## src/rtl/peri_timer_if.sv

```systemverilog
// peri_timer_if: peribus signals between the controller and the timer peripheral
interface peri_timer_if;
  logic [7:0]  addr;
  logic [15:0] write_data;
  logic        write_enable;
  logic        read_enable;
  logic [15:0] read_data;
  logic        irq;
  modport master (output addr, write_data, write_enable, read_enable, input read_data, irq);
  modport slave  (input addr, write_data, write_enable, read_enable, output read_data, irq);
endinterface

```

## src/rtl/peri_timer.sv

```systemverilog
// peri_timer: 16-bit prescaled down-counter with one-shot/periodic modes and sticky expiry irq
module peri_timer #(
  parameter logic [7:0]  BASE_ADDR      = 8'h00,
  parameter logic [15:0] RESET_PRESCALE = 16'h0000
) (
  input logic         clock,
  input logic         reset,
  peri_timer_if.slave bus
);
  logic        en_q, en_d, periodic_q, periodic_d, irq_en_q, irq_en_d, expired_q, expired_d;
  logic [15:0] load_q, load_d, count_q, count_d, prescale_q, prescale_d;
  logic [15:0] pcnt_q, pcnt_d, rdata_q, rdata_d;
  logic [2:0]  off;
  logic        sel, wr, rd, tick, expire;
  always_comb begin
    off = bus.addr[2:0];
    sel = bus.addr[7:3] == BASE_ADDR[7:3];
    wr = bus.write_enable && sel;
    rd = bus.read_enable && sel;
    tick = en_q && pcnt_q == prescale_q;
    expire = tick && count_q == 16'd0;
    en_d = wr && off == 3'd0 ? bus.write_data[0] : expire && !periodic_q ? 1'b0 : en_q;
    periodic_d = wr && off == 3'd0 ? bus.write_data[1] : periodic_q;
    irq_en_d = wr && off == 3'd0 ? bus.write_data[2] : irq_en_q;
    load_d = wr && off == 3'd1 ? bus.write_data : load_q;
    prescale_d = wr && off == 3'd3 ? bus.write_data : prescale_q;
    // a software COUNT write overrides any decrement or reload on the same edge
    count_d = wr && off == 3'd2 ? bus.write_data :
              !tick ? count_q :
              count_q != 16'd0 ? count_q - 16'd1 :
              periodic_q ? load_q : count_q;
    expired_d = expire | (expired_q & ~(wr && off == 3'd4 && bus.write_data[0]));
    // pcnt sits at 0 whenever disabled, so re-enabling always starts a full period
    pcnt_d = en_q && !tick ? pcnt_q + 16'd1 : 16'd0;
    rdata_d = !rd ? 16'd0 :
              off == 3'd0 ? {13'd0, irq_en_q, periodic_q, en_q} :
              off == 3'd1 ? load_q :
              off == 3'd2 ? count_q :
              off == 3'd3 ? prescale_q :
              off == 3'd4 ? {15'd0, expired_q} : 16'd0;
  end
  always_ff @(posedge clock) begin
    if (reset) begin
      en_q       <= 1'b0;
      periodic_q <= 1'b0;
      irq_en_q   <= 1'b0;
      expired_q  <= 1'b0;
      load_q     <= 16'd0;
      count_q    <= 16'd0;
      prescale_q <= RESET_PRESCALE;
      pcnt_q     <= 16'd0;
      rdata_q    <= 16'd0;
    end else begin
      en_q       <= en_d;
      periodic_q <= periodic_d;
      irq_en_q   <= irq_en_d;
      expired_q  <= expired_d;
      load_q     <= load_d;
      count_q    <= count_d;
      prescale_q <= prescale_d;
      pcnt_q     <= pcnt_d;
      rdata_q    <= rdata_d;
    end
  end
  assign bus.read_data = rdata_q;
  assign bus.irq = expired_q & irq_en_q;
endmodule

```

## src/flat_wrapper.sv

```systemverilog
// flat-port wrapper written by rule: the top's interface ports become plain ports
module peri_timer_flat 
#(
  parameter logic [7:0]  BASE_ADDR      = 8'h00,
  parameter logic [15:0] RESET_PRESCALE = 16'h0000
)
  (clock, reset, bus_addr, bus_write_data, bus_write_enable, bus_read_enable, bus_read_data, bus_irq);
  peri_timer_if bus_i ();
  input logic clock;
  input logic reset;
  input wire logic [$bits(bus_i.addr)-1:0] bus_addr;
  input wire logic [$bits(bus_i.write_data)-1:0] bus_write_data;
  input wire logic [$bits(bus_i.write_enable)-1:0] bus_write_enable;
  input wire logic [$bits(bus_i.read_enable)-1:0] bus_read_enable;
  output wire logic [$bits(bus_i.read_data)-1:0] bus_read_data;
  output wire logic [$bits(bus_i.irq)-1:0] bus_irq;
  assign bus_i.addr = bus_addr;
  assign bus_i.write_data = bus_write_data;
  assign bus_i.write_enable = bus_write_enable;
  assign bus_i.read_enable = bus_read_enable;
  assign bus_read_data = bus_i.read_data;
  assign bus_irq = bus_i.irq;
  peri_timer #(.BASE_ADDR(BASE_ADDR), .RESET_PRESCALE(RESET_PRESCALE)) u_core (.clock(clock), .reset(reset), .bus(bus_i));
endmodule
```

## config.mk

```make
export PLATFORM = asap7
export DESIGN_NAME = peri_timer_flat
export DESIGN_NICKNAME = d
export VERILOG_FILES = /design/src/rtl/peri_timer_if.sv /design/src/rtl/peri_timer.sv /design/src/flat_wrapper.sv
export SDC_FILE = /design/constraint.sdc
export NUM_CORES = 1
export LEC_CHECK = 0
export ABC_AREA = 1
export BUFFER_PORTS_ARGS = -buffer_cell BUFx4_ASAP7_75t_R
export CAP_MARGIN = 10
export CORE_UTILIZATION = 55
export CORNER = WC
export CTS_BUF_LIST = BUFx4_ASAP7_75t_R BUFx8_ASAP7_75t_R
export DETAILED_ROUTE_END_ITERATION = 6
export PLACE_DENSITY = 0.86
export SLEW_MARGIN = 15
export SYNTH_ARGS = -nofsm -noshare
export SYNTH_HDL_FRONTEND = slang
export SYNTH_SLANG_ARGS = --single-unit
```

## constraint.sdc

```tcl
# times in ps, capacitances in fF
create_clock -name clock -period 500 [get_ports clock]
set_clock_uncertainty 10 [all_clocks]
set_input_delay 75 -clock clock [delete_from_list [all_inputs] [get_ports clock]]
set_output_delay 75 -clock clock [all_outputs]
set_load 5 [all_outputs]
```

* Word-level counts from Yosys, hierarchy flattened
Index checks and enable logic that the tools add are counted.
** Storage, ports and cells
- Logic and storage cells :: 59
- Bits in registers :: 84
- Bits in latches :: 0
- RAM bits :: 0
- Memories :: 0
- Memory bits (read-only) :: 0
- Output and inout bits :: 17
- Input port bits :: 28
** Operators by class
- Shift operators :: 0
- Bitwise gates (word level) :: 6
- Add/subtract/negate cells :: 2
- Multiplexer cells :: 11
- Div/mod/pow operators :: 0
- Multiply operators :: 0
- Order comparisons :: 0
- Equal/unequal tests :: 5
- Reduce and logical (&&, ||, !) cells :: 25
** Operator list (number)
- 2-to-1 mux 16 bit :: 7
- adder 16 x 1 -> 16 bit, second input constant :: 1
- equality test 16 bit :: 1
- zero test 16 bit :: 1
- nonzero test 16 bit :: 1
- subtractor 16 x 1 -> 16 bit, second input constant :: 1
- logical AND 1 bit :: 12
- equality test 3 x 2 -> 1 bit, second input constant :: 2
- zero test 5 bit :: 1
- nonzero test 2 bit :: 2
- OR reduction 2 bit :: 2
- equality test 3 x 1 -> 1 bit, second input constant :: 1
- equality test 3 bit, second input constant :: 1
- zero test 3 bit :: 1
- 2-to-1 mux 1 bit :: 3
- 2-to-1 mux 3 bit :: 1
- inverter 1 bit :: 3
- nonzero test 3 bit :: 1
- OR reduction 3 bit :: 1
- bitwise AND 1 bit :: 2
- zero test 1 bit :: 2
- AND reduction 2 bit :: 1
- OR 1 bit :: 1

* Logic depth before layout (Yosys ltp)
Gate-level depths: netlist (run 1).
- Depth after elaboration :: 7
- Mapped depth :: 10
- Gate-level depth less buffers :: 10

* Worst setup path after synthesis (run 1)
OpenSTA, ideal clock, no wires.
- Path kind :: flip-flop to flip-flop
- Start :: register u_core.count_q[0]
- End :: register u_core.count_q[10]
- Clock period less this slack :: 508.1 ps
- Path buffers :: 1
- Data arrival time :: 468.1 ps
- Cell stages (with the launch flop) :: 11
- Setup slack :: -8.1 ps
- Required time :: 460.0 ps
- Cell sequence :: DFFHQNx1 NAND2x2 NOR2x2 NAND2x2 NOR2x2 NAND3x2 NOR2x2 OAI21x1 BUFx6f OAI21x1 AOI21x1
** Between the ends
- Cells in the longest elaborated chain, start to end :: 4
** Ends and longest elaborated chain
- start, declared :: line peri_timer.sv:11 : logic [15:0] load_q, load_d, count_q, count_d, prescale_q, prescale_d;
- start signal, assigned :: line peri_timer.sv:59 : count_q <= count_d;
- subtractor 16 x 1 -> 16 bit or nonzero test 16 bit (tied branches) :: line peri_timer.sv:30 : count_q != 16'd0 ? count_q - 16'd1 :
- 2-to-1 mux 16 bit :: line peri_timer.sv:30
- 2-to-1 mux 16 bit :: line peri_timer.sv:29 : !tick ? count_q :
- 2-to-1 mux 16 bit :: line peri_timer.sv:28 : count_d = wr && off == 3'd2 ? bus.write_data :
Parallel ways exist; a longest one is shown, timed or not. The select of a mux whose other input is x is not followed.
A chain may end at the register's enable or synchronous reset.

* Final worst setup path (run 1)
- Start :: register u_core.pcnt_q[8]
- End :: register u_core.count_q[10]
** Between the ends
- Cells in the longest elaborated chain, start to end :: 4
** Ends and longest elaborated chain
- start, declared :: line peri_timer.sv:12 : logic [15:0] pcnt_q, pcnt_d, rdata_q, rdata_d;
- start signal, assigned :: line peri_timer.sv:61 : pcnt_q <= pcnt_d;
- equality test 16 bit :: line peri_timer.sv:20 : tick = en_q && pcnt_q == prescale_q;
- logical AND 1 bit :: line peri_timer.sv:20
- nonzero test 2 bit (no source line)
- AND reduction 2 bit (no source line)
Every way passes these cells.

==> flow_summary_export.csv, run 1 <==
group,metric,value,unit
outcome,status,"finished, final reports clean",
routing,m3WireLength,637,um
synthesis,yosysSeqAreaShare,0.3507,
clock_tree,clock-sinks,84,
clock_tree,cts_tree,"done",
timing,report.final.slew_viol_count,0,
run,maxCapViolCount,0,
floorplan,dieArea,176.0,sq um
pwr,total_power,0.2758,mW
place,port_buffers,44,
synthesis,synth_simple_gate_area_frac,0.2138,
routing,postRouteAntennaNets,0,
global_routing,grt_usage,0.09443,
synthesis,synth_compound_area_frac,0.2624,
routing,drt_iter0_markers,113,
layout,layout_commonest_cell,"INVx1",
worst_hold_path,holdCritPathClass,"input port to flip-flop",
timing,hold_ws,18.18,ps
setup_path,critical_path_class,"flip-flop to flip-flop",
timing,fmax,2099,MHz
synthesis,synth-xor-area-share,0.05511,
layout,n_antenna_cell,0,
routing,maxUsedRoutingLayer,"M5",
layout,num-fill-cells,598,
setup_path,crit_fanout,10,
synthesis,async_flop_share,0,
timing,final.period_utilization,0.9527,
pwr,p_leak,1113,nW
global_routing,grt_max_degree,37,
synthesis,synth_comb_area_leader,"compound AO/OA/AOI/OAI gates",
synthesis,synth_cell_types,31,
floorplan,core,124.3,sq um
floorplan,die_w,13.27,um
floorplan,row_count,41,
synthesis,ys.flop_type,"DFFHQNx1",
synthesis,synthAdderAreaFrac,0,
global_routing,grt_remaining_overflow,0,
synthesis,synthCells,575,
setup_path,cp.required,562,ps
layout,final_cell_mix,"91 x INVx1, 84 x DFFHQNx1, 63 x NAND2x1, 56 x BUFx4, 45 x OA21x2",
routing,drc,0,
timing,fin_crit,476.4,ps
routing,m4_length,163,um
timing,hold_violations,0,
synthesis,synth-seq-cells,84,
global_routing,grt_first_pass_wirelength,2121,um
setup_path,cp-end-kind,"flip-flop",
floorplan,dieHeight,13.27,um
layout,layout.nets,632,
clock_tree,htree_levels,3,
clock_tree,clkLatencyLatePin,95,ps
clock_tree,clockBufferDepth,2,
routing,finalWirelength,1328,um
pwr,worst_ir_drop_vdd,0.002008,V
synthesis,ys.warnings.count,1,
timing,rsz0062_at_grt,"no",
floorplan,io_pins,45,
synthesis,netlist_area,69.84,sq um
routing,firstDrtPassIters,4,
place,dpl.cell_count,674,
global_routing,grt_pass1_vias,4544,
place,hpwlAfterDp,1041,um
clock_tree,cts_made_buffers,9,
routing,wl_m2,467,um
routing,viasPerCell,6.993,
setup_path,cp-start-kind,"flip-flop",
clock_tree,clk_pin_slew_worst_paths,37,ps
synthesis,syn_avg_cell_area,0.1215,sq um
timing,setup_viol,0,
place,gp_congestion,0.5931,
pwr,power_density,3592,nW/um^2
routing,num_vias,4832,
clock_tree,clockRootBuffer,"BUFx4",
timing,worstMarginPinSlew,157.2,ps
timing,slew_headroom,0.5087,
setup_path,arrival,538,ps
layout,drive_gt1_frac,0.3596,
floorplan,start_util,0.5617,
routing,drt-wirelength-per-cell,1.922,um
synthesis,synth_fp_nets,603,
layout,area_growth,9.938,%
layout,fin_cells,691,
## sequential cells by signal, indices dropped and copies added (netlist names)
register and flops:
u_core.en_q 1, u_core.load_q 16, u_core.count_q 16, u_core.expired_q 1
u_core.irq_en_q 1, u_core.pcnt_q 16, u_core.prescale_q 16, u_core.periodic_q 1
u_core.bus.read_data 16
## timing repair
item	in CTS	in global routing
endpoints found under the hold margin	0	5
setup buffers	0	0
resized for setup	0	1
endpoints found under the setup margin	0	1
hold buffers	0	1
## per-stage QoR
stage,setup WS [ps],TNS [ps],cell area [sq um],util
after detailed placement,21.67,0,74.88,0.6023
after CTS,19.53,0,76.69,0.6168
after global routing,4.512,0,76.78,0.6175
final,23.65,0,76.78,0.6175
after global placement,23.48,0,74.88,0.6023
after floorplan,-6.074,-34.28,69.84,-
## final cells by class
type                            instances  area, sq um  share of cell area
Clock inverter                          1      0.05832           0.0007596
Clock buffer                           15        1.750             0.02279
Timing Repair Buffer                   73        6.823             0.08887
Tap cell                               82        2.391             0.03114
Sequential cell                        84        24.49              0.3190
Multi-Input combinational cell        342        37.11              0.4833
Inverter                               94        4.155             0.05412
## metal layers
metal,track usage,vias up
M4,0.03261,65
M5,0.04009,0
M1,-,1910
M3,0.1830,339
M2,0.2080,2518
M7,0,-
M6,0,0
## path summary, 6_finish.rpt
check	cells past startpoint	from	to	slack, ps
max	10	u_core.pcnt_q[8]$_SDFF_PP0_	u_core.count_q[10]$_SDFFE_PP0P_	24
min	3	bus_write_data[3]	u_core.count_q[3]$_SDFFE_PP0P_	18
min reg2reg	1	u_core.pcnt_q[14]$_SDFF_PP0_	u_core.pcnt_q[14]$_SDFF_PP0_	81
max reg2reg	10	u_core.pcnt_q[8]$_SDFF_PP0_	u_core.count_q[10]$_SDFFE_PP0P_	24
## critical path: stages (launching register included)
cell	delay, ps
DFFHQNx1	107
XOR2x2	52
NOR2x1	17
NAND2x1	18
NOR2x1	22
NAND3x1	19
BUFx2	44
OAI21x1	61
BUFx6f	55
OAI21x1	20
AOI21x1	24
## cells by family after synthesis
group,count (synthesis)
compound gates,161
simple gates,157
buf+inv,149
flops,84
xor+xnor,24
## synth_stat cells (all sizes together), types with 15 or more instances
library cell,count,area (sq um)
OA21,45,4.593
OAI21,23,2.683
NOR2,34,3.149
AND3,22,1.925
NAND2,66,5.949
AOI21,25,2.916
DFFHQN,84,24.49
BUF,55,4.097
INV,94,4.141
AND2,15,1.312
XOR2,23,3.689
OA211,33,3.849
## power breakdown
part / switching, mW / internal, mW / total (mW) / leakage, nW
combinational: 0.0101 / 0.00871 / 0.0197 / 872
clock: 0.0498 / 0.0497 / 0.0995 / 30.4
sequential: 0.000218 / 0.156 / 0.157 / 210
total: 0.0601 / 0.215 / 0.276 / 1110
Note: power is estimated with default switching activity, not from simulation.
==> inputs of run 2 (changes only) <==
--- a/config.mk
+++ b/config.mk
@@ -8,11 +8,11 @@
 export ABC_AREA = 1
 export BUFFER_PORTS_ARGS = -buffer_cell BUFx4_ASAP7_75t_R
 export CAP_MARGIN = 10
-export CORE_UTILIZATION = 55
+export CORE_UTILIZATION = 45
 export CORNER = WC
 export CTS_BUF_LIST = BUFx4_ASAP7_75t_R BUFx8_ASAP7_75t_R
 export DETAILED_ROUTE_END_ITERATION = 6
-export PLACE_DENSITY = 0.86
+export PLACE_DENSITY = 0.72
 export SLEW_MARGIN = 15
 export SYNTH_ARGS = -nofsm -noshare
 export SYNTH_HDL_FRONTEND = slang
==> constraint.sdc (replaced) <==
# times in ps, capacitances in fF
create_clock -name clock -period 525 [get_ports clock]
set_clock_uncertainty 10 [all_clocks]
set_input_delay 0 -clock clock [delete_from_list [all_inputs] [get_ports clock]]
set_output_delay 0 -clock clock [all_outputs]
set_load 5 [all_outputs]
==> run 2 against run 1 <==
  * Core utilization shrank 8.5 points
  * Worst hold slack lost 12 ps
  * Clock power shrank 19%
  * Wire length grew 5.8%
  * Die area grew 19%
==> flow_summary_export.csv, run 2 (synthesized netlist as in run 1, its figures left out) <==
group,metric,value,unit
timing,worstMarginPinSlew,237.8,ps
pwr,power_density,3150,nW/um^2
global_routing,grt_usage,0.08474,
floorplan,row_count,45,
floorplan,core,150.9,sq um
outcome,status,"finished, final reports clean",
routing,m3WireLength,672,um
global_routing,grt_max_degree,33,
clock_tree,clk_pin_slew_worst_paths,35,ps
timing,rsz0062_at_grt,"no",
floorplan,io_pins,45,
layout,final_area,80.39,sq um
setup_path,crit_fanout,17,
setup_path,arrival,573,ps
global_routing,grt_pass1_vias,4759,
place,port_buffers,44,
setup_path,critical_path_class,"flip-flop to flip-flop",
clock_tree,cts_made_buffers,9,
routing,viasPerCell,6.751,
routing,num_vias,5070,
routing,drt-wirelength-per-cell,1.871,um
clock_tree,cts_tree,"done",
routing,drt_iter0_markers,109,
timing,fmax,1976,MHz
floorplan,dieArea,209.0,sq um
run,maxCapViolCount,0,
clock_tree,htree_levels,3,
clock_tree,clockRootBuffer,"BUFx4",
timing,hold_ws,6.265,ps
clock_tree,clkLatencyLatePin,94,ps
pwr,total_power,0.2532,mW
layout,drive_gt1_frac,0.4100,
place,gp_congestion,0.5703,
setup_path,cp-end-kind,"flip-flop",
layout,layout.nets,687,
layout,final_cell_mix,"91 x INVx1, 84 x DFFHQNx1, 81 x BUFx2, 63 x NAND2x1, 57 x BUFx4",
timing,slew_headroom,0.2570,
pwr,p_leak,1161,nW
global_routing,grt_first_pass_wirelength,2258,um
routing,wl_m2,531,um
timing,fin_tns_setup,0,ps
routing,m4_length,142,um
setup_path,cp.required,591,ps
timing,setup_viol,0,
floorplan,start_util,0.4628,
timing,final.period_utilization,0.9641,
layout,n_antenna_cell,0,
worst_hold_path,holdCritPathClass,"input port to flip-flop",
routing,postRouteAntennaNets,0,
layout,layout_commonest_cell,"INVx1",
place,hpwlAfterDp,1028,um
layout,area_growth,15.12,%
floorplan,dieHeight,14.46,um
routing,drc,0,
place,post_dp_cell_area,74.59,sq um
clock_tree,clock-sinks,84,
global_routing,grt_remaining_overflow,0,
routing,finalWirelength,1405,um
setup_path,cp-start-kind,"flip-flop",
timing,hold_violations,0,
timing,report.final.slew_viol_count,0,
pwr,worst_ir_drop_vdd,0.0009896,V
floorplan,die_w,14.46,um
clock_tree,clockBufferDepth,2,
timing,fin_crit,506.1,ps
routing,firstDrtPassIters,4,
==> run 2: what timing repair did <==
action	CTS	global route
gates resized for setup	0	1
hold endpoints to repair	55	5
hold buffers	54	4
setup endpoints to repair	0	2
setup buffers	0	3
==> run 2: final cells by class <==
class | count | area (sq um)
fillers | 800 | 70.51
multi-input cells | 342 | 37.11
inverters | 94 | 4.155
flip-flops and latches | 84 | 24.49
repair buffers | 128 | 10.69
clock buffers | 13 | 1.327
well taps | 90 | 2.624
==> run 2: where the power goes <==
part           internal (mW)  switching [mW]
logic                 0.0116          0.0108
clock network         0.0347          0.0461
registers              0.149        0.000209
==> run 2: final timing paths <==
check                          startpoint                        endpoint  slack [ps]  cells after the start
max           u_core.pcnt_q[8]$_SDFF_PP0_  u_core.count_q[2]$_SDFFE_PP0P_          19                     11
min                     bus_write_data[0]   u_core.load_q[0]$_SDFFE_PP0P_           6                      4
max reg2reg   u_core.pcnt_q[8]$_SDFF_PP0_  u_core.count_q[2]$_SDFFE_PP0P_          19                     11
min reg2reg  u_core.pcnt_q[14]$_SDFF_PP0_    u_core.pcnt_q[14]$_SDFF_PP0_          81                      1
==> run 2: routing by layer <==
metal  GRT usage  share of wire
M2        0.1913           0.38
M3        0.1641           0.48
M4       0.02697           0.10
M5       0.03202          0.042
M6             0              0
M7             0              0
==> run 2: critical path, stage by stage (launching register included) <==
cell and delay (ps):
DFFHQNx1 102, XOR2x2 62, NOR2x1 16, NAND2x1 23, NOR2x1 25, NAND3x1 55
OAI21x1 30, BUFx4f 56, INVx2 35, NAND2x1 22, AOI21x1 19, BUFx2 31
==> run 2: per-stage QoR <==
stage               instances  utilization  setup slack, ps
floorplan                 575            -            16.87
global placement          677       0.4943            30.13
detailed placement        677       0.4943            29.38
CTS                       744       0.5292            11.10
global route              751       0.5328            3.705
finish                    751       0.5328            18.85
==> inputs of run 3 (changes only) <==
--- a/config.mk
+++ b/config.mk
@@ -11,8 +11,10 @@
 export CORE_UTILIZATION = 45
 export CORNER = WC
 export CTS_BUF_LIST = BUFx4_ASAP7_75t_R BUFx8_ASAP7_75t_R
+export CTS_CLUSTER_DIAMETER = 25
 export DETAILED_ROUTE_END_ITERATION = 6
 export PLACE_DENSITY = 0.72
+export REMOVE_ABC_BUFFERS = 1
 export SLEW_MARGIN = 15
 export SYNTH_ARGS = -nofsm -noshare
 export SYNTH_HDL_FRONTEND = slang
==> run 3 against run 2 <==
  * Fmax grew 1.4%
  * First-iteration DRC count decreased by 47%
  * Combinational power is 2% lower
  * Sequential power is essentially flat
  * Sequential share of layout area hardly changed
  * Clock power rose by 8.5%
  * Cell count unchanged
  * Die area unchanged
  * Flip-flop and latch count unchanged
  * Global-route usage down 0.27 points
  * Design area about the same
  * Non-clock buffer count fell by 3
  * Largest cell class unchanged
  * Highest routed layer unchanged
==> flow_summary_export.csv, run 3 (synthesized netlist as in run 1, its figures left out) <==
group,metric,value,unit
timing,hold_violations,0,
routing,num_vias,5060,
routing,finalWirelength,1378,um
layout,final_area,80.47,sq um
global_routing,grt_max_degree,33,
layout,final_cell_mix,"91 x INVx1, 84 x DFFHQNx1, 77 x BUFx2, 63 x NAND2x1, 55 x BUFx4",
floorplan,start_util,0.4628,
floorplan,dieArea,209.0,sq um
timing,fin_crit,499.1,ps
timing,rsz0062_at_grt,"no",
timing,worstMarginPinSlew,153.1,ps
timing,hold_ws,5.625,ps
clock_tree,cts_tree,"done",
global_routing,grt_pass1_vias,4686,
timing,report.final.slew_viol_count,0,
worst_hold_path,holdCritPathClass,"input port to flip-flop",
setup_path,endpoint,"u_core.count_q[0]$_SDFFE_PP0P_",
clock_tree,clock-sinks,84,
timing,slew_headroom,0.5216,
timing,fin_tns_setup,0,ps
pwr,comb_power_share,0.088,
setup_path,startpoint,"u_core.count_q[7]$_SDFFE_PP0P_",
setup_path,critical_path_class,"flip-flop to flip-flop",
setup_path,r2r_end,"u_core.count_q[0]$_SDFFE_PP0P_",
run,maxCapViolCount,0,
layout,layout_commonest_cell,"INVx1",
pwr,worst_ir_drop_vdd,0.001208,V
floorplan,die_w,14.46,um
setup_path,cp-end-kind,"flip-flop",
setup_path,cp-start-kind,"flip-flop",
place,post_dp_cell_area,74.39,sq um
layout,num-fill-cells,808,
setup_path,r2r_slack,26,ps
pwr,p_clk_frac,0.338,
timing,fmax,2004,MHz
pwr,power_density,3225,nW/um^2
setup_path,crit_fanout,8,
routing,drt-wirelength-per-cell,1.835,um
outcome,status,"finished, final reports clean",
layout,drive_gt1_frac,0.4115,
routing,firstDrtPassIters,4,
pwr,intPower,0.1968,mW
timing,final.period_utilization,0.9506,
routing,drc,0,
clock_tree,htree_levels,3,
clock_tree,clkLatencyLatePin,97,ps
pwr,sequentialPowerShare,0.574,
timing,fin_ws,25.94,ps
routing,postRouteAntennaNets,0,
floorplan,io_pins,45,
floorplan,dieHeight,14.46,um
clock_tree,cts_made_buffers,9,
pwr,switching_share,0.2373,
layout,area_growth,15.22,%
place,dp_slack,13.67,ps
place,gp_congestion,0.5580,
setup_path,r2r_start,"u_core.count_q[7]$_SDFFE_PP0P_",
place,hpwlAfterDp,989.8,um
pwr,p_leak,1164,nW
pwr,p_switching,0.06157,mW
timing,setup_viol,0,
setup_path,cp.required,592,ps
clock_tree,clockBufferDepth,2,
floorplan,row_count,45,
clock_tree,clk_pin_slew_worst_paths,40,ps
layout,layout.nets,684,
clock_tree,clockRootBuffer,"BUFx4",
global_routing,grt_first_pass_wirelength,2193,um
place,port_buffers,44,
global_routing,grt_remaining_overflow,0,
setup_path,arrival,566,ps
routing,viasPerCell,6.738,
setup_path,reg2reg_depth,11,
layout,n_antenna_cell,0,
routing,drt_iter0_markers,58,
floorplan,core,150.9,sq um
global_routing,grt_usage,0.08207,
## run 3: changes by cell type in the layout (fill, tap and decap cells not counted)
cell    previous run  this run
BUFx2             81        77
BUFx4             57        55
INVx3              0         2
AND3x1            22        21
AND3x2             0         1
BUFx3              2         3
BUFx8              0         1
INVx2              3         4
INVx4              0         1
## run 3: through the flow
step,utilization,cells,power [mW]
floorplan,-,520,0.1657
global placement,0.4929,674,0.1734
detailed placement,0.4929,674,0.1736
CTS,0.5315,748,0.2596
global route,0.5332,751,0.2652
finish,0.5332,751,0.2595
## run 3: power by group through the flow
stage / clock, mW / sequential, mW / combinational, mW
6_report: 0.0877 / 0.149 / 0.0229
3_5_place_dp: 0 / 0.155 / 0.0183
3_3_place_gp: 0 / 0.155 / 0.0182
5_1_grt: 0.0926 / 0.149 / 0.0238
4_1_cts: 0.0880 / 0.149 / 0.0226
2_1_floorplan: 0 / 0.155 / 0.0104
## run 3: routing by layer
| metal | GRT usage | up-vias | wire (um) |
|---|---|---|---|
| M5 | 0.02043 | 0 | 37 |
| M1 | - | 2014 | - |
| M4 | 0.02508 | 44 | 121 |
| M2 | 0.1843 | 2714 | 533 |
| M7 | 0 | - | 0 |
| M3 | 0.1681 | 288 | 686 |
| M6 | 0 | 0 | 0 |
## run 3: cell type report
class	count	area, sq um	share of cell area
well taps	90	2.624	0.03261
clock buffers	12	1.298	0.01613
inverters	94	4.155	0.05164
clock inverters	4	0.2916	0.003624
repair buffers	125	10.48	0.1303
multi-input cells	342	37.12	0.4613
flip-flops and latches	84	24.49	0.3044
## run 3: repair_timing
| item | in CTS | in global routing |
|---|---|---|
| endpoints found under the hold margin | 55 | 1 |
| setup buffers | 0 | 2 |
| hold buffers | 58 | 1 |
| setup endpoints to repair | 0 | 18 |
| resized for setup | 0 | 2 |
## run 3: worst min-delay path by stage
stage	startpoint	to	slack, ps	cells past startpoint
after floorplan	reset	u_core.count_q[0]$_SDFFE_PP0P_	-19	1
after global placement	reset	u_core.en_q$_SDFFE_PP0P_	31	2
after global routing	bus_write_data[4]	u_core.prescale_q[4]$_SDFFE_PP0P_	2	4
after CTS	bus_addr[4]	u_core.bus.read_data[2]$_SDFF_PP0_	1	5
after detailed placement	reset	u_core.count_q[13]$_SDFFE_PP0P_	31	2
final	bus_write_data[10]	u_core.count_q[10]$_SDFFE_PP0P_	6	5
## run 3: critical path, cell delays in order (launching register included)
cell      delay (ps)
DFFHQNx1         112
NAND2x2           33
NOR2x1            38
NAND2x1           39
NOR2x2            28
NAND3x2           32
BUFx2             66
NAND2x1           24
NAND2x1           25
NAND2x1           19
AOI21x1           20
BUFx2             32
